**config.mk**
```make
export PLATFORM = ihp-sg13g2
export DESIGN_NAME = pwm_csr_master
export DESIGN_NICKNAME = d
export VERILOG_FILES = /design/src/rtl/pwm_csr_pkg.sv /design/src/rtl/pwm_csr_bus_drv.sv /design/src/rtl/pwm_csr_master.sv
export SDC_FILE = /design/constraint.sdc
export NUM_CORES = 1
export LEC_CHECK = 0
export BUFFER_PORTS_ARGS = -buffer_cell sg13g2_buf_2
export CORE_MARGIN = 35
export CORE_UTILIZATION = 55
export DETAILED_ROUTE_END_ITERATION = 10
export PLACE_DENSITY = 0.86
export SYNTH_ARGS = -nofsm -noshare
export SYNTH_HDL_FRONTEND = slang
export SYNTH_HIERARCHICAL = 1
export SYNTH_SLANG_ARGS = --single-unit
```
**constraint.sdc**
```tcl
create_clock -name i_clk -period 3.9 [get_ports i_clk]
set_clock_uncertainty 0.15 [all_clocks]
set_input_delay 0.975 -clock i_clk [delete_from_list [all_inputs] [get_ports i_clk]]
set_output_delay 0.975 -clock i_clk [all_outputs]
set_load 0.005 [all_outputs]
```
**src/rtl/pwm_csr_pkg.sv**
```systemverilog
// Shared definitions for the PWM_CSR bus initiator: register map, ctrl mask,
// FSM state encoding, bus operation codes and the ctrl readback compare.
package pwm_csr_pkg;

  localparam logic [15:0] ADDR_CTRL       = 16'd0;
  localparam logic [15:0] ADDR_DIVISOR    = 16'd2;
  localparam logic [15:0] ADDR_PERIOD     = 16'd4;
  localparam logic [15:0] ADDR_DUTY_CYCLE = 16'd6;
  localparam logic [7:0]  CTRL_MASK       = 8'hDF;

  localparam int unsigned NumWrites = 4;
  localparam int unsigned NumReads  = 4;

  typedef enum logic [3:0] {
    StIdle,
    StWDiv,
    StWPer,
    StWDuty,
    StWCtrl,
    StRDiv,
    StRPer,
    StRDuty,
    StRCtrl,
    StDone
  } state_e;

  typedef enum logic [1:0] {
    OpNone,
    OpWrite,
    OpRead
  } bus_op_e;

  // Bit 5 of ctrl is not stored by the slave, so it is excluded from the check.
  function automatic logic ctrl_match(input logic [15:0] rd, input logic [7:0] exp);
    return (rd[15:8] == 8'h00) && ((rd[7:0] & CTRL_MASK) == (exp & CTRL_MASK));
  endfunction

endpackage

```
**src/rtl/pwm_csr_bus_drv.sv**
```systemverilog
// Registered bus driver: turns {op, addr, data} into one-cycle strobes and
// checks readdata during read cycles. Readback logic exists only with PWM_CSR_READBACK_EN.
module pwm_csr_bus_drv
  import pwm_csr_pkg::*;
(
  input  logic        i_clk,
  input  logic        i_reset,
  input  bus_op_e     i_op,
  input  logic [15:0] i_addr,
  input  logic [15:0] i_data,
  input  logic        i_is_ctrl,
  input  logic [15:0] i_readdata,
  output logic        o_chipselect,
  output logic        o_write_enable,
  output logic        o_read_enable,
  output logic [15:0] o_address,
  output logic [15:0] o_writedata,
  output logic        o_mismatch
);

  logic        r_cs;
  logic        r_we;
  logic [15:0] r_addr;
  logic [15:0] r_wdata;

  always_ff @(posedge i_clk) begin
    if (i_reset) begin
      r_cs    <= 1'b0;
      r_we    <= 1'b0;
      r_addr  <= '0;
      r_wdata <= '0;
    end else begin
      r_cs    <= (i_op != OpNone);
      r_we    <= (i_op == OpWrite);
      r_addr  <= (i_op != OpNone) ? i_addr : '0;
      r_wdata <= (i_op == OpWrite) ? i_data : '0;
    end
  end

  assign o_chipselect   = r_cs;
  assign o_write_enable = r_we;
  assign o_address      = r_addr;
  assign o_writedata    = r_wdata;

`ifdef PWM_CSR_READBACK_EN
  logic        r_re;
  logic [15:0] r_exp;
  logic        r_is_ctrl;
  logic        w_match;

  always_ff @(posedge i_clk) begin
    if (i_reset) begin
      r_re      <= 1'b0;
      r_exp     <= '0;
      r_is_ctrl <= 1'b0;
    end else begin
      r_re      <= (i_op == OpRead);
      r_exp     <= (i_op == OpRead) ? i_data : '0;
      r_is_ctrl <= (i_op == OpRead) && i_is_ctrl;
    end
  end

  // readdata is combinational from the slave, so compare in the read cycle itself.
  assign w_match       = r_is_ctrl ? ctrl_match(i_readdata, r_exp[7:0]) : (i_readdata == r_exp);
  assign o_read_enable = r_re;
  assign o_mismatch    = r_re && !w_match;
`else
  logic w_unused_rb;
  assign w_unused_rb   = ^{i_readdata, i_is_ctrl};
  assign o_read_enable = 1'b0;
  assign o_mismatch    = 1'b0;
`endif

endmodule

```
**src/rtl/pwm_csr_master.sv**
```systemverilog
// PWM_CSR bus initiator: accepts a configuration and writes div, period, duty, ctrl.
// Optional readback and compare of all four registers under PWM_CSR_READBACK_EN.
module pwm_csr_master
  import pwm_csr_pkg::*;
(
  input  logic        i_clk,
  input  logic        i_reset,
  input  logic        i_cfg_valid,
  output logic        o_cfg_ready,
  input  logic [7:0]  i_cfg_ctrl,
  input  logic [15:0] i_cfg_divisor,
  input  logic [15:0] i_cfg_period,
  input  logic [15:0] i_cfg_duty,
  output logic        o_done,
  output logic        o_err,
  output logic        o_chipselect,
  output logic        o_write_enable,
  output logic        o_read_enable,
  output logic [15:0] o_address,
  output logic [15:0] o_writedata,
  input  logic [15:0] i_readdata
);

  state_e      r_state;
  state_e      w_state_d;
  logic [7:0]  r_ctrl;
  logic [15:0] r_divisor;
  logic [15:0] r_period;
  logic [15:0] r_duty;
  logic        r_mismatch;
  logic        r_err;

  bus_op_e     w_op;
  logic [15:0] w_addr;
  logic [15:0] w_data;
  logic        w_is_ctrl;
  logic        w_accept;
  logic        w_reject;
  logic        w_mismatch;

  // Bus outputs are registered, so each state issues the access of the state it moves to.
  always_comb begin
    w_state_d = r_state;
    w_op      = OpNone;
    w_addr    = '0;
    w_data    = '0;
    w_is_ctrl = 1'b0;
    w_accept  = 1'b0;
    w_reject  = 1'b0;
    unique case (r_state)
      StIdle: begin
        if (i_cfg_valid) begin
          w_accept = 1'b1;
          if (i_cfg_duty > i_cfg_period) begin
            w_reject  = 1'b1;
            w_state_d = StDone;
          end else begin
            w_state_d = StWDiv;
            w_op      = OpWrite;
            w_addr    = ADDR_DIVISOR;
            w_data    = i_cfg_divisor;
          end
        end
      end
      StWDiv: begin
        w_state_d = StWPer;
        w_op      = OpWrite;
        w_addr    = ADDR_PERIOD;
        w_data    = r_period;
      end
      StWPer: begin
        w_state_d = StWDuty;
        w_op      = OpWrite;
        w_addr    = ADDR_DUTY_CYCLE;
        w_data    = r_duty;
      end
      StWDuty: begin
        w_state_d = StWCtrl;
        w_op      = OpWrite;
        w_addr    = ADDR_CTRL;
        w_data    = {8'h00, r_ctrl};
      end
`ifdef PWM_CSR_READBACK_EN
      StWCtrl: begin
        w_state_d = StRDiv;
        w_op      = OpRead;
        w_addr    = ADDR_DIVISOR;
        w_data    = r_divisor;
      end
      StRDiv: begin
        w_state_d = StRPer;
        w_op      = OpRead;
        w_addr    = ADDR_PERIOD;
        w_data    = r_period;
      end
      StRPer: begin
        w_state_d = StRDuty;
        w_op      = OpRead;
        w_addr    = ADDR_DUTY_CYCLE;
        w_data    = r_duty;
      end
      StRDuty: begin
        w_state_d = StRCtrl;
        w_op      = OpRead;
        w_addr    = ADDR_CTRL;
        w_data    = {8'h00, r_ctrl};
        w_is_ctrl = 1'b1;
      end
      StRCtrl: w_state_d = StDone;
`else
      StWCtrl: w_state_d = StDone;
`endif
      StDone:  w_state_d = StIdle;
      default: w_state_d = StIdle;
    endcase
  end

  always_ff @(posedge i_clk) begin
    if (i_reset) begin
      r_state    <= StIdle;
      r_ctrl     <= '0;
      r_divisor  <= '0;
      r_period   <= '0;
      r_duty     <= '0;
      r_mismatch <= 1'b0;
      r_err      <= 1'b0;
    end else begin
      r_state <= w_state_d;
      if (w_accept) begin
        r_ctrl     <= i_cfg_ctrl;
        r_divisor  <= i_cfg_divisor;
        r_period   <= i_cfg_period;
        r_duty     <= i_cfg_duty;
        r_mismatch <= 1'b0;
        r_err      <= w_reject;
      end else begin
        if (w_mismatch) begin
          r_mismatch <= 1'b1;
        end
        // Include the final read's compare, which is only visible in this cycle.
        if (w_state_d == StDone) begin
          r_err <= r_mismatch | w_mismatch;
        end
      end
    end
  end

`ifndef PWM_CSR_READBACK_EN
  logic w_unused_divisor;
  assign w_unused_divisor = ^r_divisor;
`endif

  pwm_csr_bus_drv u_bus_drv (
    .i_clk          (i_clk),
    .i_reset        (i_reset),
    .i_op           (w_op),
    .i_addr         (w_addr),
    .i_data         (w_data),
    .i_is_ctrl      (w_is_ctrl),
    .i_readdata     (i_readdata),
    .o_chipselect   (o_chipselect),
    .o_write_enable (o_write_enable),
    .o_read_enable  (o_read_enable),
    .o_address      (o_address),
    .o_writedata    (o_writedata),
    .o_mismatch     (w_mismatch)
  );

  assign o_cfg_ready = (r_state == StIdle);
  assign o_done      = (r_state == StDone);
  assign o_err       = r_err;

endmodule

```
## Word-level counts from Yosys, hierarchy flattened

Index checks and enable logic that the tools add are counted.

| operators by class | value |
|---|---|
| equality and inequality tests | 7 |
| bitwise operators | 2 |
| multiplexer cells | 19 |
| magnitude comparators | 1 |
| reductions and logical operators | 6 |

Operators with widths:

| kind | count |
|---|---|
| 16-bit one-hot mux with 4 select lines | 1 |
| 16-bit two-way mux | 2 |
| 4-bit one-hot mux with 5 select lines | 1 |
| 16-bit greater-than comparator | 1 |
| 1-bit two-way mux | 9 |
| 3-bit one-hot mux with 3 select lines | 1 |
| 4-bit by 2-bit == test with 1-bit output, second input constant | 2 |
| 4-bit == test, second input constant | 2 |
| 4-bit two-way mux | 2 |
| 4-bit by 1-bit == test with 1-bit output, second input constant | 1 |
| 4-bit by 3-bit == test with 1-bit output, second input constant | 1 |
| 4-bit zero test | 1 |
| 2-bit two-way mux | 2 |
| 2-bit nonzero test | 2 |
| 2-bit OR reduction | 2 |
| 3-bit OR reduction | 1 |
| 1-bit NOT | 2 |
| 1-bit one-hot mux with 2 select lines | 1 |
| 1-bit == test, second input constant | 1 |

| storage, ports and cells | value |
|---|---|
| output and inout bits | 38 |
| word-level logic and storage cells | 44 |
| register bits | 79 |
| input port bits | 75 |

## Logic depth before layout (Yosys ltp)

Gate-level depths: netlist of the first run.

| depth | value |
|---|---|
| word-level depth | 7 |
| depth in mapped cells | 10 |
| depth with buffers taken out | 8 |

## Modules after synthesis

Netlist of the first run, hierarchy kept.

By module, submodules not included:

| module | sequential area each (sq um) | area an instance (sq um) | cells an instance | times used |
|---|---|---|---|---|
| pwm_csr_master | 2253.5 | 5132.3 | 364 | 1 |
| pwm_csr_bus_drv | 1665.6 | 2355.1 | 112 | 1 |

## Worst setup path before layout of the first run

Ideal clock, no wire load.

| timing | value |
|---|---|
| path kind | in2reg |
| from | input i_cfg_duty[4] |
| to | register u_bus_drv.r_wdata[10], in the netlist u_bus_drv/o_writedata[10] |
| arrival | 2.048 ns |
| stages | 10 |
| data required time | 3.625 ns |
| buffers on the path | 2 |
| path slack | 1.577 ns |
| library setup time | 0.125 ns |
| path through | xor2_1 > nor4_2 > nand4_1 > nand3b_1 > o21ai_1 > buf_2 > o21ai_1 > nand2b_2 > buf_8 > nor3_2 |

| between the ends | value |
|---|---|
| longest elaborated chain between the ends | 7 |
| elaborated cells on any way between the ends | 10 |
| classes of those cells | 1 x order compare; 1 x eq/ne; 6 x mux; 1 x bitwise; 1 x reduce/logical |

RTL lines:

| what | line | source |
|---|---|---|
| from (decl) | pwm_csr_master.sv:13 | `input logic [15:0] i_cfg_duty,` |
| 16-bit greater-than comparator | pwm_csr_master.sv:54 | `if (i_cfg_duty > i_cfg_period) begin` |
| 1-bit two-way mux | pwm_csr_master.sv:54 |  |
| 1-bit two-way mux | pwm_csr_master.sv:52 | `if (i_cfg_valid) begin` |
| 1-bit one-hot mux with 2 select lines | pwm_csr_master.sv:50 | `unique case (r_state)` |
| net w_op[0] | pwm_csr_master.sv:33 | `bus_op_e w_op;` |
| 1-bit == test | pwm_csr_bus_drv.sv:36 | `r_wdata <= (i_op == OpWrite) ? i_data : '0;` |
| 1-bit NOT (no line) | -- |  |
| 2-bit OR reduction (no line) | -- |  |
| to (signal assigned) | pwm_csr_bus_drv.sv:36 |  |
| to (decl) | pwm_csr_bus_drv.sv:24 | `logic [15:0] r_wdata;` |

The timed path passes the listed nets, and every way through them passes these cells.
A chain may end at the register's enable or synchronous reset.

## Worst setup path in the final report of the first run

| timing | value |
|---|---|
| from | input i_cfg_duty[4] |
| to | register u_bus_drv.r_wdata[12], in the netlist u_bus_drv/o_writedata[12] |

The elaborated chain is that of the path after synthesis.

==> results of run 1 <==
registers in the layout, summed over array words and instances (netlist names):
name                      count
r_duty                       16
r_period                     16
u_bus_drv/o_address          16
u_bus_drv/o_writedata        16
r_ctrl                        8
r_state                       4
o_err                         1
r_mismatch                    1
u_bus_drv/o_chipselect        1
u_bus_drv/o_write_enable      1
layout make-up:
class / count / area (um^2)
fill: 660 / 3810
multi-input combinational: 320 / 3030
inverter: 39 / 212
clock buffer: 17 / 392
sequential: 80 / 3920
tie: 98 / 711
timing repair buffer: 135 / 1150
metal layers:
metal	wire, um	GRT usage (%)	part of all wire (%)	vias up
Metal1	-	-	-	1943
Metal2	8120	14.5	53	1538
Metal3	6660	9.41	44	78
Metal4	472	0	3.1	0
Metal5	0	0	0	-
how the worst max path moves through the flow:
stage	depth (start not counted)	end	slack, ps	startpoint
global route	10	u_bus_drv/o_writedata[12]$_SDFF_PP0_	1410	i_cfg_duty[4]
floorplan	10	u_bus_drv/o_writedata[10]$_SDFF_PP0_	1580	i_cfg_duty[4]
global placement	10	u_bus_drv/o_writedata[11]$_SDFF_PP0_	1220	i_cfg_duty[4]
finish	10	u_bus_drv/o_writedata[12]$_SDFF_PP0_	1510	i_cfg_duty[4]
detailed placement	10	u_bus_drv/o_writedata[12]$_SDFF_PP0_	1180	i_cfg_duty[4]
CTS	10	u_bus_drv/o_writedata[12]$_SDFF_PP0_	1520	i_cfg_duty[4]
cell usage after synthesis, types with 8 or more instances:
master	instances
nand2_1	100
dfrbpq_1	80
a21oi_1	47
inv_1	39
nand2b_1	27
nor3_1	27
o21ai_1	26
buf_1	21
a22oi_1	17
nor2b_1	14
nor2_1	11
nor3_2	10
xor2_1	9
mux2_1	8
kinds of logic after synthesis:
logic type             share of synthesized area, %
AND/OR/NAND/NOR                                23.6
XOR/XNOR                                       2.71
other                                         0.388
flip-flops                                     52.3
multiplexers                                   1.94
AO/OA/AOI/OAI                                  12.2
buffers and inverters                          6.81
power groups by stage:
stage	logic, mW	clock network, mW	registers, mW
after floorplan	0.146	0	1.20
after global routing	0.250	0.544	1.19
after CTS	0.222	0.513	1.19
after global placement	0.214	0	1.20
final	0.224	0.503	1.19
after detailed placement	0.221	0	1.20
worst max-delay path, stage by stage:
cell and delay, ps:
buf_2 70, xor2_1 120, nor4_2 180, nand4_1 170, nand3b_1 90, o21ai_1 190
o21ai_1 220, nand2b_2 130, buf_1 200, nor3_2 100
==> flow_metrics.tcl, run 1 <==
set metrics [dict create \
    status "complete, but fails checks" \
    failed_checks "max-fanout violations" \
    ir_worst_vdd_v 0.00179 \
    fanout_violations 1 \
    hold_buffers 0 \
    min_period_ps 2390 \
    postPlaceCellArea_mm2 0.00902 \
    arrival_ps 2430 \
    max_freq_mhz 418 \
    post_cts_resized 0 \
    final_nets 766 \
    power.switching_mw 0.344 \
    timing.rr.start "r_state[0]$_SDFF_PP0_" \
    grt_pass1_vias 3534 \
    rsz0062_at_grt "false" \
    initialDrtViolationCount 245 \
    core_region_area_mm2 0.0132 \
    max-slew-margin-rel_pct 86.3 \
    worst_slew_pin_slew_ps 342 \
    routed_via_density 5.17 \
    routed_wl_um 15300 \
    synth.top_cell.area_share_pct 52.3 \
    synth-seq-cells 80 \
    seq_area_frac_synth_pct 52.3 \
    yosysTopAreaCell "dfrbpq_1" \
    crit_type "primary input to register" \
    cp_data_required_time_ps 3940 \
    start_util_pct 56.6 \
    pre_cts_slack_ps 1180 \
    layout_setup_ws_ps 1510 \
    fp-row-count 30 \
    htree_levels 4 \
    totalNegativeSetupSlack_ps 0 \
    switching_share_pct 17.9 \
    cts_root_buffer "buf_4" \
    synthDistinctLibCells 31 \
    gr-total-overflow 0 \
    r2r-end "r_duty[6]$_SDFFE_PP0P_" \
    drv_cap 0 \
    critical_path.max_fanout 8 \
    cts_tree "built" \
    ant_nets 0 \
    p_total_mw 1.92 \
    die_y_um 187 \
    taps 0 \
    pwr-share-clk_pct 26.2 \
    vias 3559 \
    diodes 0 \
    yosysWarnings 4 \
    crit_path_end_kind "register" \
    grt_use_total_pct 5.85 \
    grt_pass1_wl_um 22800 \
    synthCells 476 \
    hold_viol 0 \
    worstRegToRegCells 7 \
    post-route-cell-area_mm2 0.00942 \
    holdPathEnd "r_duty[1]$_SDFFE_PP0P_" \
    drive_gt1_share_pct 18.3 \
    io_pins 113 \
    die_x_um 187 \
    synth_area_mm2 0.00749 \
    intPower_mw 1.57 \
    whs_path_depth 2 \
    grt_max_degree 17 \
    leakage_nw 281 \
    cts_buffers 17 \
    dp_hpwl_um 12700 \
    synth_top_flop_cell "dfrbpq_1" \
    ff2ff_setup_slack_ps 2160 \
    clock-sinks 80 \
    pwr-share-comb_pct 11.7 \
    hp-start "r_duty[1]$_SDFFE_PP0P_" \
    synthToLayoutAreaGrowth_pct 25.8 \
    setup_viol 0 \
    power_density_mw_per_mm2 204 \
    mostFrequentLayoutCells "nand2_1, buf_2, dfrbpq_1, tiehi, a21oi_1" \
    clk_pin_slew_ps 30 \
    antenna_found_initial 0 \
    clockBufferDepth 2 \
    drc 0 \
    dpl.cell_count 672 \
    cts_setup_buffers 0 \
    ys_top_cells_by_area "dfrbpq_1, nand2_1, a21oi_1, nand2b_1, nor3_1" \
    io_buffers 95 \
    clock_latency_ps 330 \
    dieArea_mm2 0.0348 \
    drt-pass1-iter-count 4 \
    routabilityCongestion 0.542 \
    whs_ps 148 \
    synth.avg_cell_area_um2 15.7 \
    seq_power_share_pct 62.1 \
    drv_slew 0 \
    timing.final.crit_share_pct 61.3 \
    hold_class "register to register" \
    wl_per_cell_um 22.1 \
    fin_util_pct 71.2 \
    final_cells 689 \
    critPathLaunchType "primary input" \
    layout_commonest_cell "nand2_1" \
]
(Power assumes the default switching activity.)
==> inputs of run 2 (changes only) <==
- clock period: 3.9 -> 2.45 ns (I/O delays scaled with it)
==> run 2 against run 1 <==
The run still ends with max-fanout violations unresolved. First-iteration DRC count down 5.3%. Power up 59%. Sequential power up 60%. Final cell count up 0.15%. Worst setup slack worse by 990 ps. Sequential share of layout area about the same. Register-to-register slack worse by 1400 ps. Via count up 0.20%. Critical path depth up 1. Critical endpoint is now u_bus_drv/o_writedata[3]$_SDFF_PP0_. Largest cell class unchanged.
==> flow_metrics.tcl, run 2 (same netlist as run 1, synthesis figures left out) <==
set metrics [dict create \
    synthToLayoutAreaGrowth_pct 25.9 \
    ir_worst_vdd_v 0.00418 \
    cts_tree "built" \
    worst_slew_pin_slew_ps 415 \
    worstRegToRegCells 8 \
    timing.rr.start "r_state[1]$_SDFF_PP0_" \
    fanout_violations 1 \
    power.switching_mw 0.549 \
    setup_viol 0 \
    intPower_mw 2.51 \
    max-slew-margin-rel_pct 83.4 \
    path_cells "buf_2 -> xor2_1 -> nor4_2 -> nand4_1 -> nand3b_1 -> o21ai_1 -> buf_1 -> buf_1 -> o21ai_1 -> inv_1 -> nor3_1" \
    hold_buffers 0 \
    critical_path.max_stage_delay_ps 190 \
    layout_setup_ws_ps 520 \
    grt_max_degree 17 \
    hold_viol 0 \
    start_util_pct 56.6 \
    ant_nets 0 \
    critPathTopFamily "simple AND/OR/NAND/NOR gates" \
    crit_type "primary input to register" \
    grt_pass1_wl_um 23100 \
    hold_class "register to register" \
    final_cells 690 \
    clock-sinks 80 \
    dpl.cell_count 673 \
    die_y_um 187 \
    clk_pin_slew_ps 30 \
    metal4WireLength_um 564 \
    initialDrtViolationCount 232 \
    final_nets 767 \
    drv_cap 0 \
    crit_slowest_cell "nand4_1" \
    routed_via_density 5.17 \
    power_density_mw_per_mm2 324 \
    leakage_nw 283 \
    seq_power_share_pct 62.1 \
    dieArea_mm2 0.0348 \
    holdPathEnd "r_ctrl[4]$_SDFFE_PP0P_" \
    cts_setup_buffers 0 \
    timing.final.crit_share_pct 78.8 \
    mostFrequentLayoutCells "nand2_1, buf_2, dfrbpq_1, tiehi, a21oi_1" \
    cp_data_required_time_ps 2500 \
    failed_checks "max-fanout violations" \
    drc 0 \
    totalNegativeSetupSlack_ps 0 \
    pre_cts_slack_ps 181 \
    p_total_mw 3.06 \
    dp_hpwl_um 13200 \
    hp-start "r_ctrl[4]$_SDFFE_PP0P_" \
    pwr-share-comb_pct 11.7 \
    drive_gt1_share_pct 18.4 \
    htree_levels 4 \
    drv_slew 0 \
    diodes 0 \
    post_cts_resized 0 \
    clock_latency_ps 330 \
    die_x_um 187 \
    r2r-end "u_bus_drv/o_writedata[12]$_SDFF_PP0_" \
    postPlaceCellArea_mm2 0.00903 \
    vias 3566 \
    critical_path.max_fanout 8 \
    io_pins 113 \
    whs_path_depth 2 \
    switching_share_pct 17.9 \
    whs_ps 150 \
    max_freq_mhz 518 \
    metal2_length_um 8370 \
    routed_wl_um 15600 \
    rsz0062_at_grt "false" \
    fp-row-count 30 \
    routabilityCongestion 0.544 \
    cts_root_buffer "buf_4" \
    clockBufferDepth 2 \
    grt_pass1_vias 3560 \
    gr-total-overflow 0 \
    post-route-cell-area_mm2 0.00943 \
    crit_path_end_kind "register" \
    cts_buffers 17 \
    layout_commonest_cell "nand2_1" \
    cp.buffers_inverters 4 \
    wl_per_cell_um 22.7 \
    core_region_area_mm2 0.0132 \
    arrival_ps 1980 \
    ff2ff_setup_slack_ps 760 \
    min_period_ps 1930 \
    antenna_found_initial 0 \
    pwr-share-clk_pct 26.2 \
    drt-pass1-iter-count 5 \
    fin_util_pct 71.3 \
    status "complete, but fails checks" \
    critPathLaunchType "primary input" \
    wl_metal3_um 6710 \
    grt_use_total_pct 6.07 \
    io_buffers 95 \
    taps 0 \
]
[run 2: cell types whose count changed in the layout (fill, tap and decap cells not counted), sizes merged]
cell | before | now
buf | 152 | 153
[run 2: power by group through the flow]
stage               combinational, mW  clock, mW  sequential (mW)
CTS                             0.355      0.820             1.90
detailed placement              0.354          0             1.92
floorplan                       0.232          0             1.91
finish                          0.359      0.800             1.90
global placement                0.341          0             1.91
global route                    0.401      0.868             1.90
[run 2: worst reg2reg max path, delay by kind of cell, from the launching register on]
family          cells  stage delay (ps)
flops               1              200
simple gates        3              560
buf+inv             4              570
compound gates      1               90
[run 2: area by class of cell]
type | count | area (um^2)
tie cells | 98 | 711
multi-input cells | 320 | 3030
fillers | 645 | 3800
clock buffers | 17 | 392
repair buffers | 136 | 1160
inverters | 39 | 212
flip-flops and latches | 80 | 3920
[run 2: how the worst max path moves through the flow]
stage / cells after the start / slack [ps] / end / from
2_1_floorplan: 10 / 490 / u_bus_drv/o_writedata[10]$_SDFF_PP0_ / i_cfg_duty[4]
3_3_place_gp: 10 / 270 / u_bus_drv/o_writedata[11]$_SDFF_PP0_ / i_cfg_duty[4]
3_5_place_dp: 10 / 180 / u_bus_drv/o_writedata[12]$_SDFF_PP0_ / i_cfg_duty[4]
4_1_cts: 10 / 540 / u_bus_drv/o_writedata[12]$_SDFF_PP0_ / i_cfg_duty[4]
5_1_grt: 11 / 400 / u_bus_drv/o_writedata[3]$_SDFF_PP0_ / i_cfg_duty[7]
6_report: 11 / 520 / u_bus_drv/o_writedata[3]$_SDFF_PP0_ / i_cfg_duty[4]
[run 2: per-layer routing]
metal	vias up	global-route usage, %	share of wire, %
Metal1	1954	-	-
Metal2	1531	15.4	54
Metal3	81	9.51	43
Metal4	0	0	3.6
Metal5	-	0	0
==> inputs of run 3 (changes only) <==
- ABC_AREA: unset -> 1
- PLACE_DENSITY: 0.86 -> 0.87
- clock period: 2.45 -> 2.02 ns (I/O delays scaled with it)
==> run 3 against run 2 <==
Power grew 26%. The run still ends with max-fanout violations unresolved. Synthesized cell count fell by 3.6%. Critical path depth up 4. Sequential share of layout area rose by 1.2 points. Combinational power grew 37%. Wire length up 0.81%. Critical path type unchanged. Non-clock buffer count is the same. Highest routed layer unchanged. Clock power up 23%. Largest cell class unchanged. Flip-flop and latch count stayed put. Global-route usage increased by 0.18 points. Worst hold slack worse by 11 ps.
==> flow_metrics.tcl, run 3 <==
set metrics [dict create \
    arrival_ps 1760 \
    core_region_area_mm2 0.0125 \
    clockBufferDepth 2 \
    synth_common_cells "dfrbpq_1, inv_1, a21oi_1" \
    synth-seq-cells 80 \
    ys_top_cells_by_area "dfrbpq_1, a21oi_1, o21ai_1, inv_1, nand2_1" \
    yosysMostFrequentCell "dfrbpq_1" \
    totalNegativeSetupSlack_ps 0 \
    synth_top_flop_cell "dfrbpq_1" \
    ant_nets 0 \
    grt_pass1_vias 3506 \
    vias 3453 \
    clock-sinks 80 \
    ir_worst_vdd_v 0.00719 \
    io_buffers 95 \
    yosysWarnings 4 \
    hold_viol 0 \
    wl_metal3_um 6810 \
    routed_wl_um 15800 \
    cts_setup_buffers 0 \
    status "complete, but fails checks" \
    drive_gt1_share_pct 23.0 \
    whs_ps 139 \
    gr-total-overflow 0 \
    dieArea_mm2 0.0341 \
    cts_buffers 17 \
    grt_use_total_pct 6.25 \
    synthDistinctLibCells 30 \
    fanout_violations 1 \
    routabilityCongestion 0.550 \
    metal4WireLength_um 438 \
    min_period_ps 1710 \
    cts_tree "built" \
    failed_checks "max-fanout violations" \
    drv_cap 0 \
    critPathLaunchType "primary input" \
    antenna_found_initial 0 \
    crit_type "primary input to register" \
    fp-row-count 29 \
    post-route-cell-area_mm2 0.00917 \
    postPlaceCellArea_mm2 0.00878 \
    setup_viol 0 \
    wl_per_cell_um 23.2 \
    grt_pass1_wl_um 23600 \
    hold_buffers 0 \
    io_pins 113 \
    clk_pin_slew_ps 30 \
    mostFrequentLayoutCells "buf_2, dfrbpq_1, tiehi" \
    rsz0062_at_grt "false" \
    synth.top_cell.area_share_pct 54.1 \
    drv_slew 0 \
    die_y_um 185 \
    max_freq_mhz 585 \
    yosysTopAreaCell "dfrbpq_1" \
    synth_area_mm2 0.00724 \
    drt-pass1-iter-count 5 \
    fin_util_pct 73.2 \
    crit_path_end_kind "register" \
    diodes 0 \
    critical_path.max_fanout 8 \
    initialDrtViolationCount 227 \
    num-fill-cells 586 \
    dp_hpwl_um 13200 \
    post_cts_resized 0 \
    hold_class "register to register" \
    taps 0 \
    htree_levels 4 \
    seqCellArea_mm2 0.00392 \
    grt_max_degree 19 \
    start_util_pct 57.8 \
    synthToLayoutAreaGrowth_pct 26.7 \
    power_density_mw_per_mm2 421 \
    synth.avg_cell_area_um2 15.8 \
    drc 0 \
    seq_area_frac_synth_pct 54.1 \
    die_x_um 185 \
    leakage_nw 261 \
    max-slew-margin-rel_pct 92.1 \
    cts_root_buffer "buf_4" \
    multi_input_area_mm2 0.00248 \
    worst_slew_pin_slew_ps 198 \
    final_nets 756 \
    metal2_length_um 8520 \
    synthCells 459 \
    clock_latency_ps 330 \
    timing.final.crit_share_pct 84.6 \
    routed_via_density 5.09 \
    cp_data_required_time_ps 2070 \
    layout_commonest_cell "buf_2" \
]
run 3: cell types whose count changed in the layout (fill, tap and decap cells not counted), sizes merged, moves of 13 or more:
| cell | previous run | this run |
|---|---|---|
| nand2b | 28 | 3 |
| nor2b | 14 | 1 |
| nand3 | 0 | 22 |
| inv | 39 | 82 |
| nand2 | 100 | 46 |
| nor2 | 12 | 39 |
| o21ai | 26 | 48 |
run 3: cell families after synthesis:
| family | after synthesis | synth area share (%) |
|---|---|---|
| AO/OA/AOI/OAI | 116 | 15.4 |
| XOR/XNOR | 3 | 0.602 |
| buffers and inverters | 108 | 11.2 |
| flip-flops | 80 | 54.1 |
| other | 4 | 0.401 |
| AND/OR/NAND/NOR | 148 | 18.3 |
run 3: final cells by class:
| type | count | share of cell area (%) |
|---|---|---|
| tie | 97 | 7.68 |
| timing repair buffer | 136 | 12.9 |
| sequential | 80 | 42.7 |
| multi-input combinational | 267 | 27.1 |
| inverter | 82 | 5.38 |
| clock buffer | 17 | 4.27 |
run 3: worst max-delay path: stages:
cell	delay [ps]
buf_2	60
inv_2	30
nand2_2	30
o21ai_1	80
nor2_2	80
nand3b_1	130
nor2_2	90
nand3_1	140
nand2_2	80
buf_2	120
buf_2	130
nand3_1	90
nand2_1	60
inv_1	40
nor3_2	80
run 3: path summary, 6_finish.rpt:
| path | to | slack (ps) | startpoint | depth (start not counted) |
|---|---|---|---|---|
| worst max-delay path | u_bus_drv/o_writedata[13]$_SDFF_PP0_ | 310 | i_cfg_period[11] | 15 |
| worst min-delay path | r_duty[8]$_SDFFE_PP0P_ | 140 | r_duty[8]$_SDFFE_PP0P_ | 2 |
| worst max register to register | r_duty[9]$_SDFFE_PP0P_ | 440 | r_state[2]$_SDFF_PP0_ | 9 |
| worst min register to register | r_duty[8]$_SDFFE_PP0P_ | 140 | r_duty[8]$_SDFFE_PP0P_ | 2 |
run 3: through the flow:
stage | instances | total power, mW | worst slack [ps]
after detailed placement | 662 | 2.89 | 1.12
final | 679 | 3.86 | 310
after CTS | 679 | 3.87 | 325
after floorplan | 552 | 2.72 | 210
after global routing | 679 | 4.01 | 211
after global placement | 662 | 2.87 | 22.2
run 3: power by group:
| part | switching (mW) | internal, mW | total [mW] |
|---|---|---|---|
| sequential | 0.0447 | 2.34 | 2.39 |
| clock | 0.385 | 0.596 | 0.981 |
| combinational | 0.311 | 0.182 | 0.493 |
| total | 0.741 | 3.12 | 3.86 |
run 3: routing by layer:
metal	global-route usage [%]	part of all wire, %	up-vias
Metal5	0	0	-
Metal4	0	2.8	0
Metal3	9.89	43	84
Metal2	15.7	54	1471
Metal1	-	-	1898
